[config.mk]
export PLATFORM = ihp-sg13g2
export DESIGN_NAME = uart_packet_receiver_flat
export DESIGN_NICKNAME = d
export VERILOG_FILES = /design/src/rtl/uart_link_pkg.sv /design/src/rtl/uart_packet_receiver_if.sv /design/src/rtl/uart_rx_sync.sv /design/src/rtl/uart_packet_receiver.sv /design/src/flat_wrapper.sv
export SDC_FILE = /design/constraint.sdc
export NUM_CORES = 1
export LEC_CHECK = 0
export BUFFER_PORTS_ARGS = -buffer_cell sg13g2_buf_2
export CORE_MARGIN = 25
export CORE_UTILIZATION = 50
export DETAILED_ROUTE_END_ITERATION = 6
export GPL_TIMING_DRIVEN = 0
export HOLD_SLACK_MARGIN = 0.02
export MAX_ROUTING_LAYER = Metal4
export PLACE_DENSITY = 0.74
export SLEW_MARGIN = 20
export SYNTH_ARGS = -nofsm -noshare
export SYNTH_HDL_FRONTEND = slang
export SYNTH_SLANG_ARGS = --single-unit
[constraint.sdc]
create_clock -name clk -period 1.48 [get_ports clk]
set_clock_uncertainty 0.1 [all_clocks]
set_input_delay 0 -clock clk [delete_from_list [all_inputs] [get_ports clk]]
set_output_delay 0 -clock clk [all_outputs]
set_load 0.05 [all_outputs]
[src/rtl/uart_link_pkg.sv]
// -----------------------------------------------------------------------------
// uart_link_pkg
// Shared definitions for the switch-to-switch UART link (receiver and
// transmitter): default widths, payload field offsets and the receiver
// state encoding.
//
// Optional feature macro: UART_RX_PARITY_EN adds the PARITY state.
// -----------------------------------------------------------------------------
package uart_link_pkg;

  localparam int DEFAULT_CLKS_PER_BIT = 16;
  localparam int DEFAULT_DATA_W       = 4;
  localparam int DEFAULT_ADDR_W       = 2;

  // Payload layout, LSB first on the wire: data, then destination, then origin.
  localparam int DATA_LSB = 0;
  localparam int DEST_LSB = DATA_LSB + DEFAULT_DATA_W;
  localparam int ORIG_LSB = DEST_LSB + DEFAULT_ADDR_W;

  // Field offsets for non-default widths.
  function automatic int dest_lsb(input int data_w);
    return DATA_LSB + data_w;
  endfunction

  function automatic int orig_lsb(input int data_w, input int addr_w);
    return DATA_LSB + data_w + addr_w;
  endfunction

  typedef enum logic [2:0] {
    IDLE,
    START,
    DATA,
`ifdef UART_RX_PARITY_EN
    PARITY,
`endif
    STOP
  } rx_state_t;

endpackage

[src/rtl/uart_packet_receiver_if.sv]
// -----------------------------------------------------------------------------
// uart_packet_receiver_if
// Bundles the serial line, the board ID and the decoded-frame outputs of the
// UART packet receiver.
//   master : the receiver (consumes rx/local_id, drives the frame outputs)
//   slave  : the link controller / board side (drives rx/local_id)
// Signals:
//   rx, local_id                        - serial line and this board's ID
//   rx_data, rx_origin, rx_dest         - fields of the last good frame
//   display_data                        - data of the last matching frame
//   frame_valid, addr_match             - good-frame strobes
//   frame_error, parity_error           - error strobes
//   busy                                - receiver not in IDLE
// -----------------------------------------------------------------------------
interface uart_packet_receiver_if
  import uart_link_pkg::*;
#(
  parameter int DATA_W = DEFAULT_DATA_W,
  parameter int ADDR_W = DEFAULT_ADDR_W
);

  logic              rx;
  logic [ADDR_W-1:0] local_id;
  logic [DATA_W-1:0] rx_data;
  logic [ADDR_W-1:0] rx_origin;
  logic [ADDR_W-1:0] rx_dest;
  logic [DATA_W-1:0] display_data;
  logic              frame_valid;
  logic              addr_match;
  logic              frame_error;
  logic              parity_error;
  logic              busy;

  modport master (
    input  rx, local_id,
    output rx_data, rx_origin, rx_dest, display_data,
           frame_valid, addr_match, frame_error, parity_error, busy
  );

  modport slave (
    output rx, local_id,
    input  rx_data, rx_origin, rx_dest, display_data,
           frame_valid, addr_match, frame_error, parity_error, busy
  );

endinterface

[src/rtl/uart_rx_sync.sv]
// -----------------------------------------------------------------------------
// uart_rx_sync
// Two-flop synchroniser for the asynchronous serial line plus a falling-edge
// detector against a third registered copy.
// Ports:
//   clk, reset  - system clock, async active-high reset
//   rx          - raw serial line (idles high)
//   rx_line     - synchronised line
//   fall_edge   - high for one cycle after rx_line goes 1 -> 0
// -----------------------------------------------------------------------------
module uart_rx_sync (
  input  logic clk,
  input  logic reset,
  input  logic rx,
  output logic rx_line,
  output logic fall_edge
);

  logic rx_meta;
  logic rx_prev;

  // Reset to the idle level so leaving reset never looks like a start bit.
  // NOTE: sequential state uses non-blocking assignments so every flop samples
  // the pre-edge value of its neighbour; blocking here would collapse the chain.
  always_ff @(posedge clk or posedge reset) begin
    if (reset) begin
      rx_meta <= 1'b1;
      rx_line <= 1'b1;
      rx_prev <= 1'b1;
    end else begin
      rx_meta <= rx;
      rx_line <= rx_meta;
      rx_prev <= rx_line;
    end
  end

  assign fall_edge = rx_prev & ~rx_line;

endmodule

[src/rtl/uart_packet_receiver.sv]
// -----------------------------------------------------------------------------
// uart_packet_receiver
// Receives one asynchronous frame (start, FRAME_W payload bits LSB first,
// optional even parity, stop), splits the payload into data / destination /
// origin, and latches matching data onto the display register.
//
// Optional feature macro: UART_RX_PARITY_EN
//   defined   - an even-parity bit follows the payload; a mismatch pulses
//               parity_error and discards the frame.
//   undefined - no parity bit; parity_error is constant 0.
//
// Ports:
//   clk    - system clock, all logic on posedge
//   reset  - asynchronous active-high reset
//   bus    - uart_packet_receiver_if.master (rx, local_id in; frame fields,
//            strobes and busy out)
// -----------------------------------------------------------------------------
module uart_packet_receiver
  import uart_link_pkg::*;
#(
  parameter int CLKS_PER_BIT = DEFAULT_CLKS_PER_BIT,
  parameter int DATA_W       = DEFAULT_DATA_W,
  parameter int ADDR_W       = DEFAULT_ADDR_W
) (
  input  logic                   clk,
  input  logic                   reset,
  uart_packet_receiver_if.master bus
);

  localparam int FRAME_W  = DATA_W + 2 * ADDR_W;
  localparam int BAUD_W   = $clog2(CLKS_PER_BIT);
  localparam int BIT_W    = $clog2(FRAME_W + 1);
  localparam int DEST_OFF = dest_lsb(DATA_W);
  localparam int ORIG_OFF = orig_lsb(DATA_W, ADDR_W);

  localparam logic [BAUD_W-1:0] HALF_LAST = BAUD_W'(CLKS_PER_BIT / 2 - 1);
  localparam logic [BAUD_W-1:0] FULL_LAST = BAUD_W'(CLKS_PER_BIT - 1);
  localparam logic [BIT_W-1:0]  BIT_LAST  = BIT_W'(FRAME_W - 1);

  rx_state_t          state;
  rx_state_t          state_next;
  logic [BAUD_W-1:0]  baud_cnt;
  logic [BIT_W-1:0]   bit_idx;
  logic [FRAME_W-1:0] payload;

  logic rx_line;
  logic fall_edge;

  logic baud_clr;
  logic bit_clr;
  logic shift_en;
  logic done_good;
  logic done_ferr;
  logic parity_bad;
  logic dest_hit;

`ifdef UART_RX_PARITY_EN
  logic parity_bit;
  logic par_load;
  logic done_perr;
  // Even parity: the parity bit equals the XOR of the payload bits.
  assign parity_bad = (parity_bit != ^payload);
`else
  assign parity_bad = 1'b0;
`endif

  uart_rx_sync u_sync (
    .clk       (clk),
    .reset     (reset),
    .rx        (bus.rx),
    .rx_line   (rx_line),
    .fall_edge (fall_edge)
  );

  wire tick_half = (baud_cnt == HALF_LAST);
  wire tick_full = (baud_cnt == FULL_LAST);

  assign dest_hit = (payload[DEST_OFF +: ADDR_W] == bus.local_id);
  assign bus.busy = (state != IDLE);

  // ---------------------------------------------------------------------------
  // Next-state and control decode
  // ---------------------------------------------------------------------------
  // NOTE: every signal written here gets a default first; a path that leaves
  // one unassigned would infer a latch.
  always_comb begin
    state_next = state;
    baud_clr   = 1'b0;
    bit_clr    = 1'b0;
    shift_en   = 1'b0;
    done_good  = 1'b0;
    done_ferr  = 1'b0;
`ifdef UART_RX_PARITY_EN
    par_load   = 1'b0;
    done_perr  = 1'b0;
`endif
    unique case (state)
      IDLE: begin
        if (fall_edge) begin
          state_next = START;
          baud_clr   = 1'b1;
          bit_clr    = 1'b1;
        end
      end
      START: begin
        // Mid-start-bit re-check rejects glitches shorter than half a bit.
        if (tick_half) begin
          baud_clr   = 1'b1;
          state_next = rx_line ? IDLE : DATA;
        end
      end
      DATA: begin
        if (tick_full) begin
          baud_clr = 1'b1;
          shift_en = 1'b1;
          if (bit_idx == BIT_LAST) begin
`ifdef UART_RX_PARITY_EN
            state_next = PARITY;
`else
            state_next = STOP;
`endif
          end
        end
      end
`ifdef UART_RX_PARITY_EN
      PARITY: begin
        if (tick_full) begin
          baud_clr   = 1'b1;
          par_load   = 1'b1;
          state_next = STOP;
        end
      end
`endif
      STOP: begin
        if (tick_full) begin
          baud_clr   = 1'b1;
          state_next = IDLE;
          done_ferr  = ~rx_line;
          done_good  = rx_line & ~parity_bad;
`ifdef UART_RX_PARITY_EN
          done_perr  = parity_bad;
`endif
        end
      end
      default: state_next = IDLE;
    endcase
  end

  // ---------------------------------------------------------------------------
  // State, counters and payload shift register
  // ---------------------------------------------------------------------------
  always_ff @(posedge clk or posedge reset) begin
    if (reset) begin
      state    <= IDLE;
      baud_cnt <= '0;
      bit_idx  <= '0;
      // NOTE: the payload is reset along with the control state even though
      // it is fully rewritten per frame, so no X ever reaches dest_hit.
      payload  <= '0;
    end else begin
      state <= state_next;
      if (baud_clr || state == IDLE) baud_cnt <= '0;
      else                           baud_cnt <= baud_cnt + 1'b1;
      if (bit_clr)       bit_idx <= '0;
      else if (shift_en) bit_idx <= bit_idx + 1'b1;
      // LSB arrives first, so shifting in from the top leaves bit 0 at [0].
      if (shift_en) payload <= {rx_line, payload[FRAME_W-1:1]};
    end
  end

  // ---------------------------------------------------------------------------
  // Registered outputs: visible the cycle after the stop-bit sample
  // ---------------------------------------------------------------------------
  always_ff @(posedge clk or posedge reset) begin
    if (reset) begin
      bus.rx_data      <= '0;
      bus.rx_origin    <= '0;
      bus.rx_dest      <= '0;
      bus.display_data <= '0;
      bus.frame_valid  <= 1'b0;
      bus.addr_match   <= 1'b0;
      bus.frame_error  <= 1'b0;
    end else begin
      bus.frame_valid <= done_good;
      bus.addr_match  <= done_good & dest_hit;
      bus.frame_error <= done_ferr;
      if (done_good) begin
        bus.rx_data   <= payload[DATA_LSB +: DATA_W];
        bus.rx_dest   <= payload[DEST_OFF +: ADDR_W];
        bus.rx_origin <= payload[ORIG_OFF +: ADDR_W];
        // Non-matching frames leave the display untouched.
        if (dest_hit) bus.display_data <= payload[DATA_LSB +: DATA_W];
      end
    end
  end

`ifdef UART_RX_PARITY_EN
  always_ff @(posedge clk or posedge reset) begin
    if (reset) begin
      parity_bit       <= 1'b0;
      bus.parity_error <= 1'b0;
    end else begin
      if (par_load) parity_bit <= rx_line;
      bus.parity_error <= done_perr;
    end
  end
`else
  assign bus.parity_error = 1'b0;
`endif

endmodule

[src/flat_wrapper.sv]
// flat-port wrapper written by rule: the top's interface ports become plain ports
module uart_packet_receiver_flat import uart_link_pkg::*;
#(
  parameter int CLKS_PER_BIT = DEFAULT_CLKS_PER_BIT,
  parameter int DATA_W       = DEFAULT_DATA_W,
  parameter int ADDR_W       = DEFAULT_ADDR_W
)
  (clk, reset, bus_rx, bus_local_id, bus_rx_data, bus_rx_origin, bus_rx_dest, bus_display_data, bus_frame_valid, bus_addr_match, bus_frame_error, bus_parity_error, bus_busy);
  uart_packet_receiver_if #(.DATA_W(DATA_W), .ADDR_W(ADDR_W)) bus_i ();
  input  logic clk;
  input  logic reset;
  input wire logic [$bits(bus_i.rx)-1:0] bus_rx;
  input wire logic [$bits(bus_i.local_id)-1:0] bus_local_id;
  output wire logic [$bits(bus_i.rx_data)-1:0] bus_rx_data;
  output wire logic [$bits(bus_i.rx_origin)-1:0] bus_rx_origin;
  output wire logic [$bits(bus_i.rx_dest)-1:0] bus_rx_dest;
  output wire logic [$bits(bus_i.display_data)-1:0] bus_display_data;
  output wire logic [$bits(bus_i.frame_valid)-1:0] bus_frame_valid;
  output wire logic [$bits(bus_i.addr_match)-1:0] bus_addr_match;
  output wire logic [$bits(bus_i.frame_error)-1:0] bus_frame_error;
  output wire logic [$bits(bus_i.parity_error)-1:0] bus_parity_error;
  output wire logic [$bits(bus_i.busy)-1:0] bus_busy;
  assign bus_i.rx = bus_rx;
  assign bus_i.local_id = bus_local_id;
  assign bus_rx_data = bus_i.rx_data;
  assign bus_rx_origin = bus_i.rx_origin;
  assign bus_rx_dest = bus_i.rx_dest;
  assign bus_display_data = bus_i.display_data;
  assign bus_frame_valid = bus_i.frame_valid;
  assign bus_addr_match = bus_i.addr_match;
  assign bus_frame_error = bus_i.frame_error;
  assign bus_parity_error = bus_i.parity_error;
  assign bus_busy = bus_i.busy;
  uart_packet_receiver #(.CLKS_PER_BIT(CLKS_PER_BIT), .DATA_W(DATA_W), .ADDR_W(ADDR_W)) u_core (.clk(clk), .reset(reset), .bus(bus_i));
endmodule
======== Yosys cells after proc, flatten, opt, wreduce, memory -nomap -nowiden ========
Cells that the tools add are included.
storage, ports and cells
  flip-flop bits (word level) ............. 37
  input port bits ......................... 5
  output and inout port bits .............. 17
  logic and storage cells ................. 58
operators by class
  add/subtract/negate cells ............... 2
  equality and inequality tests ........... 12
  mux-type cells .......................... 20
  bitwise operators ....................... 3
  reduce and logical (&&, ||, !) cells .... 7
operators by type and width
  operator                                                                  count
  3-bit 2-to-1 mux                                                          5
  4-bit 2-to-1 mux                                                          3
  3-bit one-hot mux with 4 select lines                                     1
  2-bit by 1-bit inequality test with 1-bit output (second input constant)  5
  1-bit 2-to-1 mux                                                          9
  4-bit by 1-bit adder with 4-bit output (second input constant)            2
  4-bit by 3-bit == test with 1-bit output (second input constant)          2
  3-bit by 2-bit == test with 1-bit output (second input constant)          2
  5-bit AND reduction                                                       1
  4-bit == test (second input constant)                                     1
  3-bit by 1-bit == test with 1-bit output (second input constant)          1
  3-bit zero test                                                           1
  1-bit one-hot mux with 3 select lines                                     1
  3-bit nonzero test                                                        1
  1-bit AND                                                                 2
  2-bit == test                                                             1
  2-bit 2-to-1 mux                                                          1
  2-bit AND reduction                                                       1
  2-bit nonzero test                                                        1
  2-bit OR reduction                                                        1
  1-bit logical OR                                                          1
  1-bit NOT                                                                 1

======== Longest topological paths before layout ========
Gate-level depths: netlist (run 1).
  word-level depth ........................ 6
  mapped depth ............................ 6
  mapped depth without buffers ............ 4

======== Hierarchy ========
Synthesis (run 1) repeated with hierarchy kept, for this count alone.
unflattened totals
  cells, all modules ...................... 116
  area total of the unflattened synthesis .. 2719.7 um2
modules (own cells, without submodules)
  module                times used  cells an instance  area each (um2)  sequential area each (um2)
  uart_packet_receiver  1           109                2543.7           1616.6
  uart_rx_sync          1           7                  176.0            147.0

======== Worst setup path before layout (run 1) ========
Ideal clock, no wire load.
  path kind ............................... reg-to-reg
  from .................................... reg u_core.state[0]
  to ...................................... reg u_core.bus.display_data[0] (netlist name)
  setup time .............................. 123 ps
  arrival time ............................ 957 ps
  required time ........................... 1257 ps
  setup slack ............................. 300 ps
  cell stages (with the launch flop) ...... 7
  buffers on the path ..................... 2
  period minus slack after synthesis ...... 1180 ps
  path through ............................ dfrbpq_1 > nand4_1 > nor3_2 > buf_8 > and3_1 > buf_8 > mux2_1
between the ends
  cells in the longest elaborated chain, start to end .. 3
RTL lines
  what                                      line                         source
  from (decl)                               uart_packet_receiver.sv:40   rx_state_t state;
  from (signal assigned)                    uart_packet_receiver.sv:161  state <= state_next;
  3-bit by 2-bit == test with 1-bit output  uart_packet_receiver.sv:97   unique case (state)
  1-bit 2-to-1 mux                          uart_packet_receiver.sv:97
  net u_core.done_good                      uart_packet_receiver.sv:52   logic done_good;
  2-bit AND reduction (no line)             n/a
The timed path passes the listed nets, and every way through them passes these cells.
A chain may end at the register's enable or synchronous reset.

======== Worst setup path after layout (run 1) ========
  from .................................... reg u_core.baud_cnt[0]
  to ...................................... reg u_core.bus.display_data[2] (netlist name)
between the ends
  cells in the longest elaborated chain, start to end .. 4
RTL lines
  what                           line                         source
  from (decl)                    uart_packet_receiver.sv:42   logic [BAUD_W-1:0] baud_cnt;
  from (signal assigned)         uart_packet_receiver.sv:163  else baud_cnt <= baud_cnt + 1'b1;
  4-bit == test                  uart_packet_receiver.sv:76   wire tick_full = (baud_cnt == FULL_LAST);
  1-bit 2-to-1 mux               uart_packet_receiver.sv:135  if (tick_full) begin
  1-bit 2-to-1 mux               uart_packet_receiver.sv:97
  net u_core.done_good           uart_packet_receiver.sv:52
  2-bit AND reduction (no line)  n/a
The timed path passes the listed nets, and every way through them passes these cells.

==> results of run 1 <==
==> path summary, 6_finish.rpt <==
kind                       cells after the start                          to             startpoint  slack (ns)
min                                            4       u_core.bus.addr_match        bus_local_id[1]        0.03
min in group asynchronous                      3           u_core.payload[7]                  reset        0.12
min reg2reg                                    0       u_core.u_sync.rx_line  u_core.u_sync.rx_meta        0.10
max                                            7  u_core.bus.display_data[2]     u_core.baud_cnt[0]        0.13
max in group asynchronous                      5  u_core.bus.display_data[3]                  reset        0.62
max reg2reg                                    7  u_core.bus.display_data[2]     u_core.baud_cnt[0]        0.13
==> metrics by stage <==
stage | power (W) | setup slack (ns)
floorplan | 0.001622 | 0.2997
global placement | 0.001662 | 0.2046
detailed placement | 0.001679 | -0.07101
CTS | 0.002123 | 0.01392
global route | 0.002200 | 0.02140
finish | 0.002119 | 0.1271
==> where the power goes <==
part           internal (W)  total [W]  switching (W)
clock network      0.000231   0.000447       0.000217
logic             0.0000712   0.000182       0.000110
registers           0.00143    0.00149      0.0000614
total               0.00173    0.00212       0.000388
==> sequential cells by signal, indices dropped and copies added, names as in the netlist, 2 cells and up <==
| signal | cells |
|---|---|
| u_core.baud_cnt | 4 |
| u_core.bus.rx_data | 4 |
| u_core.bit_idx | 4 |
| u_core.bus.rx_origin | 2 |
| u_core.state | 2 |
| u_core.bus.display_data | 4 |
| u_core.bus.rx_dest | 2 |
| u_core.payload | 8 |
==> per-layer routing <==
metal,share of wire [%],vias to the layer above,global-route usage (%)
Metal4,2.2,0,0
Metal5,0,-,-
Metal3,42,14,5.526
Metal1,-,486,-
Metal2,56,399,10.15
==> cells in the final DEF (no fill, tap or decap), drive strengths merged <==
master	instances
xor2	1
nand3b	1
inv	11
a22oi	1
nor3	3
buf	42
o21ai	2
a21oi	2
tielo	1
nand4	1
nand2	6
nor4	2
dfrbpq	36
nand3	3
xnor2	6
and3	1
nor2	11
mux2	19
nand2b	4
dlygate4sd3	2
==> what timing repair did <==
item,in CTS,in global routing
setup endpoints to repair,4,4
resized for setup,1,2
endpoints found under the hold margin,2,0
hold buffers,2,0
pin swaps,0,1
setup buffers,0,1
gates cloned,0,0
==> logic make-up (layout without fill, tap and decap cells) <==
| logic type | after synthesis | count (layout) | synth area share, % |
|---|---|---|---|
| AO/OA/AOI/OAI | 5 | 5 | 1.765 |
| XOR/XNOR | 7 | 7 | 3.804 |
| buffers and inverters | 12 | 55 | 4.076 |
| flip-flops | 36 | 36 | 66.03 |
| multiplexers | 19 | 19 | 13.45 |
| other | 1 | 1 | 0.2717 |
| AND/OR/NAND/NOR | 32 | 32 | 10.60 |
==> layout make-up <==
type | instances | area [sq um] | share of cell area [%]
buffer | 5 | 70.76 | 2.279
clock buffer | 9 | 130.6 | 4.208
clock inverter | 4 | 21.77 | 0.7013
inverter | 7 | 38.10 | 1.227
multi-input combinational | 63 | 791.1 | 25.48
sequential | 36 | 1765 | 56.87
tie | 1 | 7.258 | 0.2338
timing repair buffer | 30 | 279.4 | 9.001
==> worst register-to-register path, stage delays in order (launching register included) <==
cell	delay, ns
dfrbpq_1	0.23
nand4_1	0.17
nor3_2	0.14
buf_8	0.10
buf_4	0.12
and3_1	0.14
buf_8	0.09
mux2_1	0.15
==> results.json, run 1 <==
{
  "gr-usage-all-layers_pct": 5.253,
  "yosysTopAreaCellShare_pct": 66.03,
  "postSynthCellCount": 112,
  "irDropWorstVdd_v": 0.003410,
  "crit_buf_inv": 3,
  "drc": 0,
  "yosysUniqueCellTypes": 24,
  "stdcell_count": 155,
  "routed_wl_um": 3881,
  "n_tap_cell": 0,
  "crit_path_max_incr_delay_ns": 0.23,
  "rsz0062_at_grt": "no",
  "crit_arrival_ns": 1.35,
  "first_global_vias": 974,
  "io_buffers": 20,
  "relSlewSlack_pct": 90.92,
  "critPathKind": "reg2reg",
  "syn_area_sq_um": 2671,
  "routed-wl-metal3_um": 1622,
  "pin_count": 22,
  "initial_core_util_pct": 54.16,
  "syn-num-nets": 117,
  "tns_ns": 0,
  "drt-metal2-wl_um": 2173,
  "dp.cells": 139,
  "crit_chain": "nand4_1 > nor3_2 > buf_8 > buf_4 > and3_1 > buf_8 > mux2_1",
  "n_fill_cell": 240,
  "end_kind": "flip-flop",
  "drtIter0Drc": 49,
  "drv_slew": 0,
  "cp_common_cell": "buf_8",
  "ys_seq_elements": 36,
  "drv_fanout": 0,
  "dr_wl_metal4_um": 85,
  "fin_crit_ns": 1.353,
  "drive_above_1_share_pct": 28.39,
  "clock_tree.root_cell": "buf_4",
  "vias": 899,
  "wl_per_cell_um": 25.04,
  "outcome": "finished clean",
  "drv_cap": 0,
  "htree_levels": 3,
  "worstPathRequired_ns": 1.48,
  "diodes": 0,
  "syn_avg_cell_area_sq_um": 23.85,
  "fin_crit_sh_pct": 91.41,
  "antenna_found_initial": 0,
  "area_growth_pct": 16.24,
  "synth.area.top_cells": "dfrbpq_1, mux2_1, mux2_2",
  "ys.flop_type": "dfrbpq_1",
  "synth.most_common_cell": "dfrbpq_1",
  "dr.pass1.iters": 4,
  "core-area_sq_um": 4932,
  "ys_warn_count": 1,
  "cts_tree": "done",
  "cts_inserted_buffers": 9,
  "synth_common_cells": "dfrbpq_1, mux2_1, nor2_1",
  "crit_path_max_fanout": 8,
  "grt_pass1_wl_um": 6336,
  "holdWs_ns": 0.02504,
  "fp-row-count": 18,
  "grt_max_degree": 9,
  "cp_top_family": "simple AND/OR/NAND/NOR gates",
  "fin_nets": 158,
  "synth.largest_area_cell": "dfrbpq_1",
  "finalSetupViolations": 0,
  "cts_buffer_depth": 2,
  "worst_pin_slew_ns": 0.2276,
  "final_cell_area_sq_um": 3104,
  "dp_hpwl_um": 2906,
  "place.gp.congestion": 0.5989,
  "hold_class": "in2reg",
  "leakage_nw": 133.3,
  "final_core_util_pct": 62.95,
  "clk_pin_slew_worst_paths_ns": 0.04,
  "viasPerCell": 5.800,
  "hold_violations": 0,
  "ys_seq_area_share_pct": 66.03,
  "die_w_um": 123.1,
  "die_y_um": 123.1,
  "overflow": 0,
  "die_area_sq_um": 15150,
  "clock-sinks": 36,
  "ant_nets": 0,
  "start_kind": "flip-flop",
  "clk_latency_ns": 0.21,
  "crit_slowest_cell": "dfrbpq_1",
  "fmax_ghz": 0.7391,
  "placed_area_sq_um": 2903,
  "p_per_area_nw_per_um2": 682.6
}
Power figures use the tool's default switching activity.
==> run 2: changes to the inputs <==
--- a/config.mk
+++ b/config.mk
@@ -5,6 +5,7 @@
 export SDC_FILE = /design/constraint.sdc
 export NUM_CORES = 1
 export LEC_CHECK = 0
+export ABC_AREA = 1
 export BUFFER_PORTS_ARGS = -buffer_cell sg13g2_buf_2
 export CORE_MARGIN = 25
 export CORE_UTILIZATION = 50
@@ -12,7 +13,7 @@
 export GPL_TIMING_DRIVEN = 0
 export HOLD_SLACK_MARGIN = 0.02
 export MAX_ROUTING_LAYER = Metal4
-export PLACE_DENSITY = 0.74
+export PLACE_DENSITY = 0.73
 export SLEW_MARGIN = 20
 export SYNTH_ARGS = -nofsm -noshare
 export SYNTH_HDL_FRONTEND = slang
==> run 2 against run 1 <==
  * Cell count up 28%
  * Combinational power up 9.9%
  * Register-to-register slack better by 0.03 ns
  * Area after synthesis up 3.7%
  * Largest cell class unchanged
  * Hold slack better by 0.070 ns
  * Die area up 2.2%
  * Via count up 22%
  * Synthesized cell count up 38%
  * Core utilization down 2.6 points
  * Fmax up 2.0%
  * Critical path depth up 4
  * Global-route usage up 0.47 points
==> results.json, run 2 <==
{
  "crit_path_max_fanout": 8,
  "drv_slew": 0,
  "multi_input_area_sq_um": 821.9,
  "ys_seq_elements": 36,
  "cts_buffer_depth": 2,
  "clock_tree.root_cell": "buf_4",
  "synth.most_common_cell": "dfrbpq_1",
  "crit_arrival_ns": 1.32,
  "clk_latency_ns": 0.21,
  "largest_reg_flops": 8,
  "hold_class": "reg2reg",
  "drv_fanout": 0,
  "tns_ns": 0,
  "place.gp.congestion": 0.6075,
  "cp_top_family": "simple AND/OR/NAND/NOR gates",
  "grt_max_degree": 9,
  "cts_tree": "done",
  "initial_core_util_pct": 52.19,
  "clk_pin_slew_worst_paths_ns": 0.04,
  "p_int_w": 0.001693,
  "ys_seq_area_share_pct": 63.65,
  "outcome": "finished clean",
  "p_switching_w": 0.0003880,
  "final_core_util_pct": 60.36,
  "postSynthCellCount": 154,
  "htree_levels": 3,
  "leakage_nw": 148.1,
  "use_metal2_pct": 10.20,
  "crit_buf_inv": 4,
  "drtIter0Drc": 73,
  "gr-usage-all-layers_pct": 5.722,
  "cts_setup_buffers": 0,
  "fin_crit_sh_pct": 89.66,
  "drv_cap": 0,
  "power.clock.fraction_pct": 21.5,
  "dr.pass1.iters": 5,
  "die_w_um": 124.4,
  "layout_common_cells": "dfrbpq_1, nand2_1, inv_1",
  "syn_area_sq_um": 2771,
  "dp.cells": 185,
  "worstPathRequired_ns": 1.47,
  "p_per_area_nw_per_um2": 649.6,
  "first_global_vias": 1197,
  "register_area_sq_um": 1764,
  "ys.flop_type": "dfrbpq_1",
  "grtUsagemetal3_pct": 6.677,
  "start_kind": "flip-flop",
  "fin_ws_ns": 0.1530,
  "worst_pin_slew_ns": 0.2327,
  "synth.largest_area_cell": "dfrbpq_1",
  "overflow": 0,
  "finalSetupViolations": 0,
  "routed_wl_um": 4173,
  "seqPwrFrac_pct": 68.9,
  "yosysUniqueCellTypes": 20,
  "syn_avg_cell_area_sq_um": 17.99,
  "die_y_um": 124.4,
  "stdcell_count": 199,
  "n_fill_cell": 280,
  "fmax_ghz": 0.7536,
  "ys_warn_count": 1,
  "rsz0062_at_grt": "no",
  "drive_above_1_share_pct": 24.62,
  "grt_pass1_wl_um": 7128,
  "critPathKind": "reg2reg",
  "crit_slowest_cell": "dfrbpq_1",
  "crit_chain": "nand2_2 > nor2b_2 > nand2_2 > inv_2 > nand2_2 > buf_2 > nor2b_2 > buf_8 > buf_2 > nor2_2 > a21oi_2",
  "crit_path_max_incr_delay_ns": 0.22,
  "cp_common_cell": "nand2_2",
  "io_buffers": 20,
  "irDropWorstVdd_v": 0.005446,
  "relSlewSlack_pct": 90.72,
  "p_comb_share_pct": 9.6,
  "switching_share_pct": 18.64,
  "hold_violations": 0,
  "pin_count": 22,
  "viasPerCell": 5.513,
  "core-area_sq_um": 5309,
  "final_common_cell": "dfrbpq_1",
  "ant_nets": 0,
  "syn-num-nets": 159,
  "pre_cts_ws_ns": 0.04103,
  "metal4_usage_pct": 0,
  "synth.area.top_cells": "dfrbpq_1, nand2_1, o21ai_1",
  "top_register": "u_core.payload",
  "fin_crit_ns": 1.327,
  "dp_hpwl_um": 3168,
  "n_tap_cell": 0,
  "yosysTopAreaCellShare_pct": 63.65,
  "drc": 0,
  "area_growth_pct": 15.65,
  "clock-sinks": 36,
  "synth_common_cells": "dfrbpq_1, nand2_1, inv_1, o21ai_1, nor2_1",
  "vias": 1097,
  "die_area_sq_um": 15490,
  "wl_per_cell_um": 20.97,
  "fin_nets": 202,
  "fp-row-count": 19,
  "antenna_found_initial": 0,
  "diodes": 0,
  "cts_inserted_buffers": 9,
  "end_kind": "flip-flop",
  "grt.busiest_layer": "Metal2"
}
-- run 2: cell types whose count changed in the layout (fill, tap and decap cells not counted), moves of 3 or more --
cell      previous run  this run
o21ai_1              2        19
xnor2_1              6         1
nand2_1              5        28
nand3_1              3         6
inv_1               11        23
nor2_2               0         4
nand2_2              1         4
nor3_1               2         7
a21oi_2              0         4
mux2_1              11         0
nand2b_1             4         0
mux2_2               8         0
-- run 2: repair_timing --
item / in CTS / in global routing
hold endpoints to repair: 1 / 0
resized for setup: 0 / 2
setup endpoints to repair: 0 / 11
hold buffers: 1 / 0
-- run 2: final timing paths --
| check | startpoint | to | slack (ns) | depth (start not counted) |
|---|---|---|---|---|
| max | u_core.baud_cnt[0] | u_core.bus.display_data[0] | 0.15 | 11 |
| min | u_core.u_sync.rx_meta | u_core.u_sync.rx_line | 0.1 | 0 |
| max reg2reg | u_core.baud_cnt[0] | u_core.bus.display_data[0] | 0.15 | 11 |
| min reg2reg | u_core.u_sync.rx_meta | u_core.u_sync.rx_line | 0.1 | 0 |
| max in group asynchronous | reset | u_core.bus.display_data[0] | 0.97 | 4 |
| min in group asynchronous | reset | u_core.bus.rx_data[2] | 0.20 | 4 |
-- run 2: layer usage --
layer   wire (um)  part of all wire, %  vias to the layer above
Metal4         43                  1.0                        0
Metal3       1863                   45                       12
Metal5          0                    0                        -
Metal1          -                    -                      604
Metal2       2266                   54                      481
-- run 2: cell families (layout without fill, tap and decap cells) --
kind of cell    after synthesis  count (layout)  share of synthesized area (%)
flops                        36              36                          63.65
compound gates               25              25                          8.972
simple gates                 64              64                          19.12
buf+inv                      25              70                          6.418
other cells                   1               1                         0.2620
xor+xnor                      3               3                          1.572
-- run 2: power groups by stage --
| stage | Clock (W) | Sequential [W] | Combinational [W] |
|---|---|---|---|
| floorplan | 0 | 0.00145 | 0.000142 |
| global placement | 0 | 0.00145 | 0.000189 |
| finish | 0.000447 | 0.00143 | 0.000200 |
| global route | 0.000499 | 0.00144 | 0.000231 |
| detailed placement | 0 | 0.00145 | 0.000200 |
| CTS | 0.000460 | 0.00143 | 0.000202 |
-- run 2: area by class of cell --
| type | count | area share, % |
|---|---|---|
| clock buffers | 9 | 4.077 |
| inverters | 20 | 3.454 |
| multi-input cells | 92 | 25.65 |
| tie cells | 1 | 0.2265 |
| clock inverters | 4 | 0.6795 |
| repair buffers | 32 | 8.777 |
| plain buffers | 5 | 2.095 |
| flip-flops and latches | 36 | 55.04 |
-- run 2: metrics by stage --
step | total power (W) | cell area [sq um] | hold slack, ns
after floorplan | 0.001591 | 2771 | -0.04916
after global placement | 0.001635 | 2952 | 0.008423
after detailed placement | 0.001649 | 3032 | 0.008511
after CTS | 0.002095 | 3201 | 0.09504
after global routing | 0.002169 | 3204 | 0.1005
final | 0.002081 | 3204 | 0.09521
==> run 3: changes to the inputs <==
--- a/config.mk
+++ b/config.mk
@@ -14,6 +14,7 @@
 export HOLD_SLACK_MARGIN = 0.02
 export MAX_ROUTING_LAYER = Metal4
 export PLACE_DENSITY = 0.73
+export RECOVER_POWER = 100
 export SLEW_MARGIN = 20
 export SYNTH_ARGS = -nofsm -noshare
 export SYNTH_HDL_FRONTEND = slang
==> run 3 against run 2 <==
  * Non-clock buffer count stayed put
  * Sequential power about the same
  * Flip-flop and latch count unchanged
  * First-iteration DRC count is 6.8% lower
  * Critical path depth is 2 lower
  * Core utilization decreased by 0.96 points
  * Highest routed layer unchanged
  * Clock-buffer cell count stayed put
  * Hold slack is essentially flat
  * Clock power about the same
  * Power decreased by 0.39%
  * Final area fell by 1.6%
==> results.json, run 3 (synthesized netlist as in run 2, its figures left out) <==
{
  "clock_tree.root_cell": "buf_4",
  "core-area_sq_um": 5309,
  "cp-startpoint": "u_core.baud_cnt[0]",
  "grtUsagemetal3_pct": 6.677,
  "finalSetupViolations": 0,
  "drtIter0Drc": 68,
  "wl_per_cell_um": 20.85,
  "htree_levels": 3,
  "gr-usage-all-layers_pct": 5.722,
  "hold_violations": 0,
  "relSlewSlack_pct": 90.69,
  "use_metal2_pct": 10.20,
  "rsz0062_at_grt": "no",
  "crit_slowest_cell": "dfrbpq_1",
  "drive_above_1_share_pct": 14.07,
  "vias": 1087,
  "fmax_ghz": 0.7562,
  "leakage_nw": 147.4,
  "outcome": "finished clean",
  "grt_max_degree": 9,
  "ant_nets": 0,
  "dp.cells": 185,
  "cts_setup_buffers": 0,
  "irDropWorstVdd_v": 0.005191,
  "antenna_found_initial": 0,
  "clk_latency_ns": 0.21,
  "fin_crit_sh_pct": 89.35,
  "crit_arrival_ns": 1.30,
  "stdcell_count": 199,
  "layout_common_cells": "dfrbpq_1, nand2_1, buf_1",
  "final_common_cell": "dfrbpq_1",
  "viasPerCell": 5.462,
  "p_per_area_nw_per_um2": 657.5,
  "drv_fanout": 0,
  "n_tap_cell": 0,
  "hold_class": "reg2reg",
  "hp-start": "u_core.u_sync.rx_meta",
  "diodes": 0,
  "initial_core_util_pct": 52.19,
  "final_core_util_pct": 59.40,
  "fin_crit_ns": 1.322,
  "crit_chain": "nand2_2 > nor2b_2 > nand2_2 > inv_2 > nand2_2 > buf_2 > buf_1 > buf_1 > o21ai_1",
  "drv_cap": 0,
  "clk_pin_slew_worst_paths_ns": 0.04,
  "worst_pin_slew_ns": 0.2334,
  "crit_path_max_incr_delay_ns": 0.22,
  "place.gp.congestion": 0.6075,
  "cp_top_family": "buffers and inverters",
  "dp_hpwl_um": 3168,
  "critPathKind": "reg2reg",
  "drc": 0,
  "io_buffers": 20,
  "clock-sinks": 36,
  "fin_nets": 202,
  "area_growth_pct": 13.82,
  "grt_pass1_wl_um": 7128,
  "regToRegStartpoint": "u_core.baud_cnt[0]",
  "fp-row-count": 19,
  "routed_wl_um": 4150,
  "cp_common_cell": "nand2_2",
  "metal4_usage_pct": 0,
  "largest_reg_flops": 8,
  "dr.pass1.iters": 4,
  "cts_inserted_buffers": 9,
  "crit_path_max_fanout": 8,
  "crit_buf_inv": 4,
  "pin_count": 22,
  "die_area_sq_um": 15490,
  "end_kind": "flip-flop",
  "top_register": "u_core.payload",
  "worstPathRequired_ns": 1.46,
  "tns_ns": 0,
  "first_global_vias": 1197,
  "overflow": 0,
  "die_y_um": 124.4,
  "drv_slew": 0,
  "cts_buffer_depth": 2,
  "grt.busiest_layer": "Metal2",
  "start_kind": "flip-flop",
  "die_w_um": 124.4,
  "cts_tree": "done"
}
## run 3: cell types whose count changed in the layout (fill, tap and decap cells not counted), moves of 3 or more
| cell | delta |
|---|---|
| buf_1 | +17 |
| buf_2 | -16 |
| nor2_2 | -3 |
| nor2_1 | +3 |
## run 3: final cells by class
class	instances	area (sq um)
Fill cell	292	2156
Tie cell	1	7.258
Inverter	20	110.7
Clock inverter	4	21.77
Multi-Input combinational cell	92	807.4
Clock buffer	9	130.6
Sequential cell	36	1764
Buffer	5	59.88
Timing Repair Buffer	32	252.2
## run 3: where the power goes
group	internal [W]	switching [W]
registers	0.00140	0.0000377
logic	0.0000604	0.000132
clock network	0.000231	0.000215
total	0.00169	0.000385
## run 3: path summary, 6_finish.rpt
| path | slack, ns | cells past startpoint | end |
|---|---|---|---|
| max | 0.16 | 9 | u_core.bus.rx_origin[1] |
| min | 0.09 | 0 | u_core.u_sync.rx_line |
| max reg2reg | 0.16 | 9 | u_core.bus.rx_origin[1] |
| min reg2reg | 0.09 | 0 | u_core.u_sync.rx_line |
| max in group asynchronous | 0.97 | 4 | u_core.bus.display_data[0] |
| min in group asynchronous | 0.20 | 4 | u_core.bus.rx_data[2] |
## run 3: per-stage QoR
| step | hold slack [ns] | total power (W) | cell area [sq um] | setup slack (ns) |
|---|---|---|---|---|
| 2_1_floorplan | -0.04916 | 0.001591 | 2771 | 0.3108 |
| 6_report | 0.09498 | 0.002073 | 3153 | 0.1576 |
| 5_1_grt | 0.1005 | 0.002164 | 3153 | 0.01301 |
| 3_3_place_gp | 0.008423 | 0.001635 | 2952 | 0.2792 |
| 4_1_cts | 0.09504 | 0.002095 | 3201 | 0.02237 |
| 3_5_place_dp | 0.008511 | 0.001649 | 3032 | 0.04103 |
## run 3: repair_timing
item | 4_1_cts | 5_1_grt
setup endpoints to repair | 0 | 11
hold endpoints to repair | 1 | 0
hold buffers | 1 | 0
resized for setup | 0 | 2
## run 3: routing by layer
layer	vias to the layer above	routed length [um]
Metal1	604	-
Metal2	475	2237
Metal3	8	1870
Metal4	0	41
Metal5	-	0
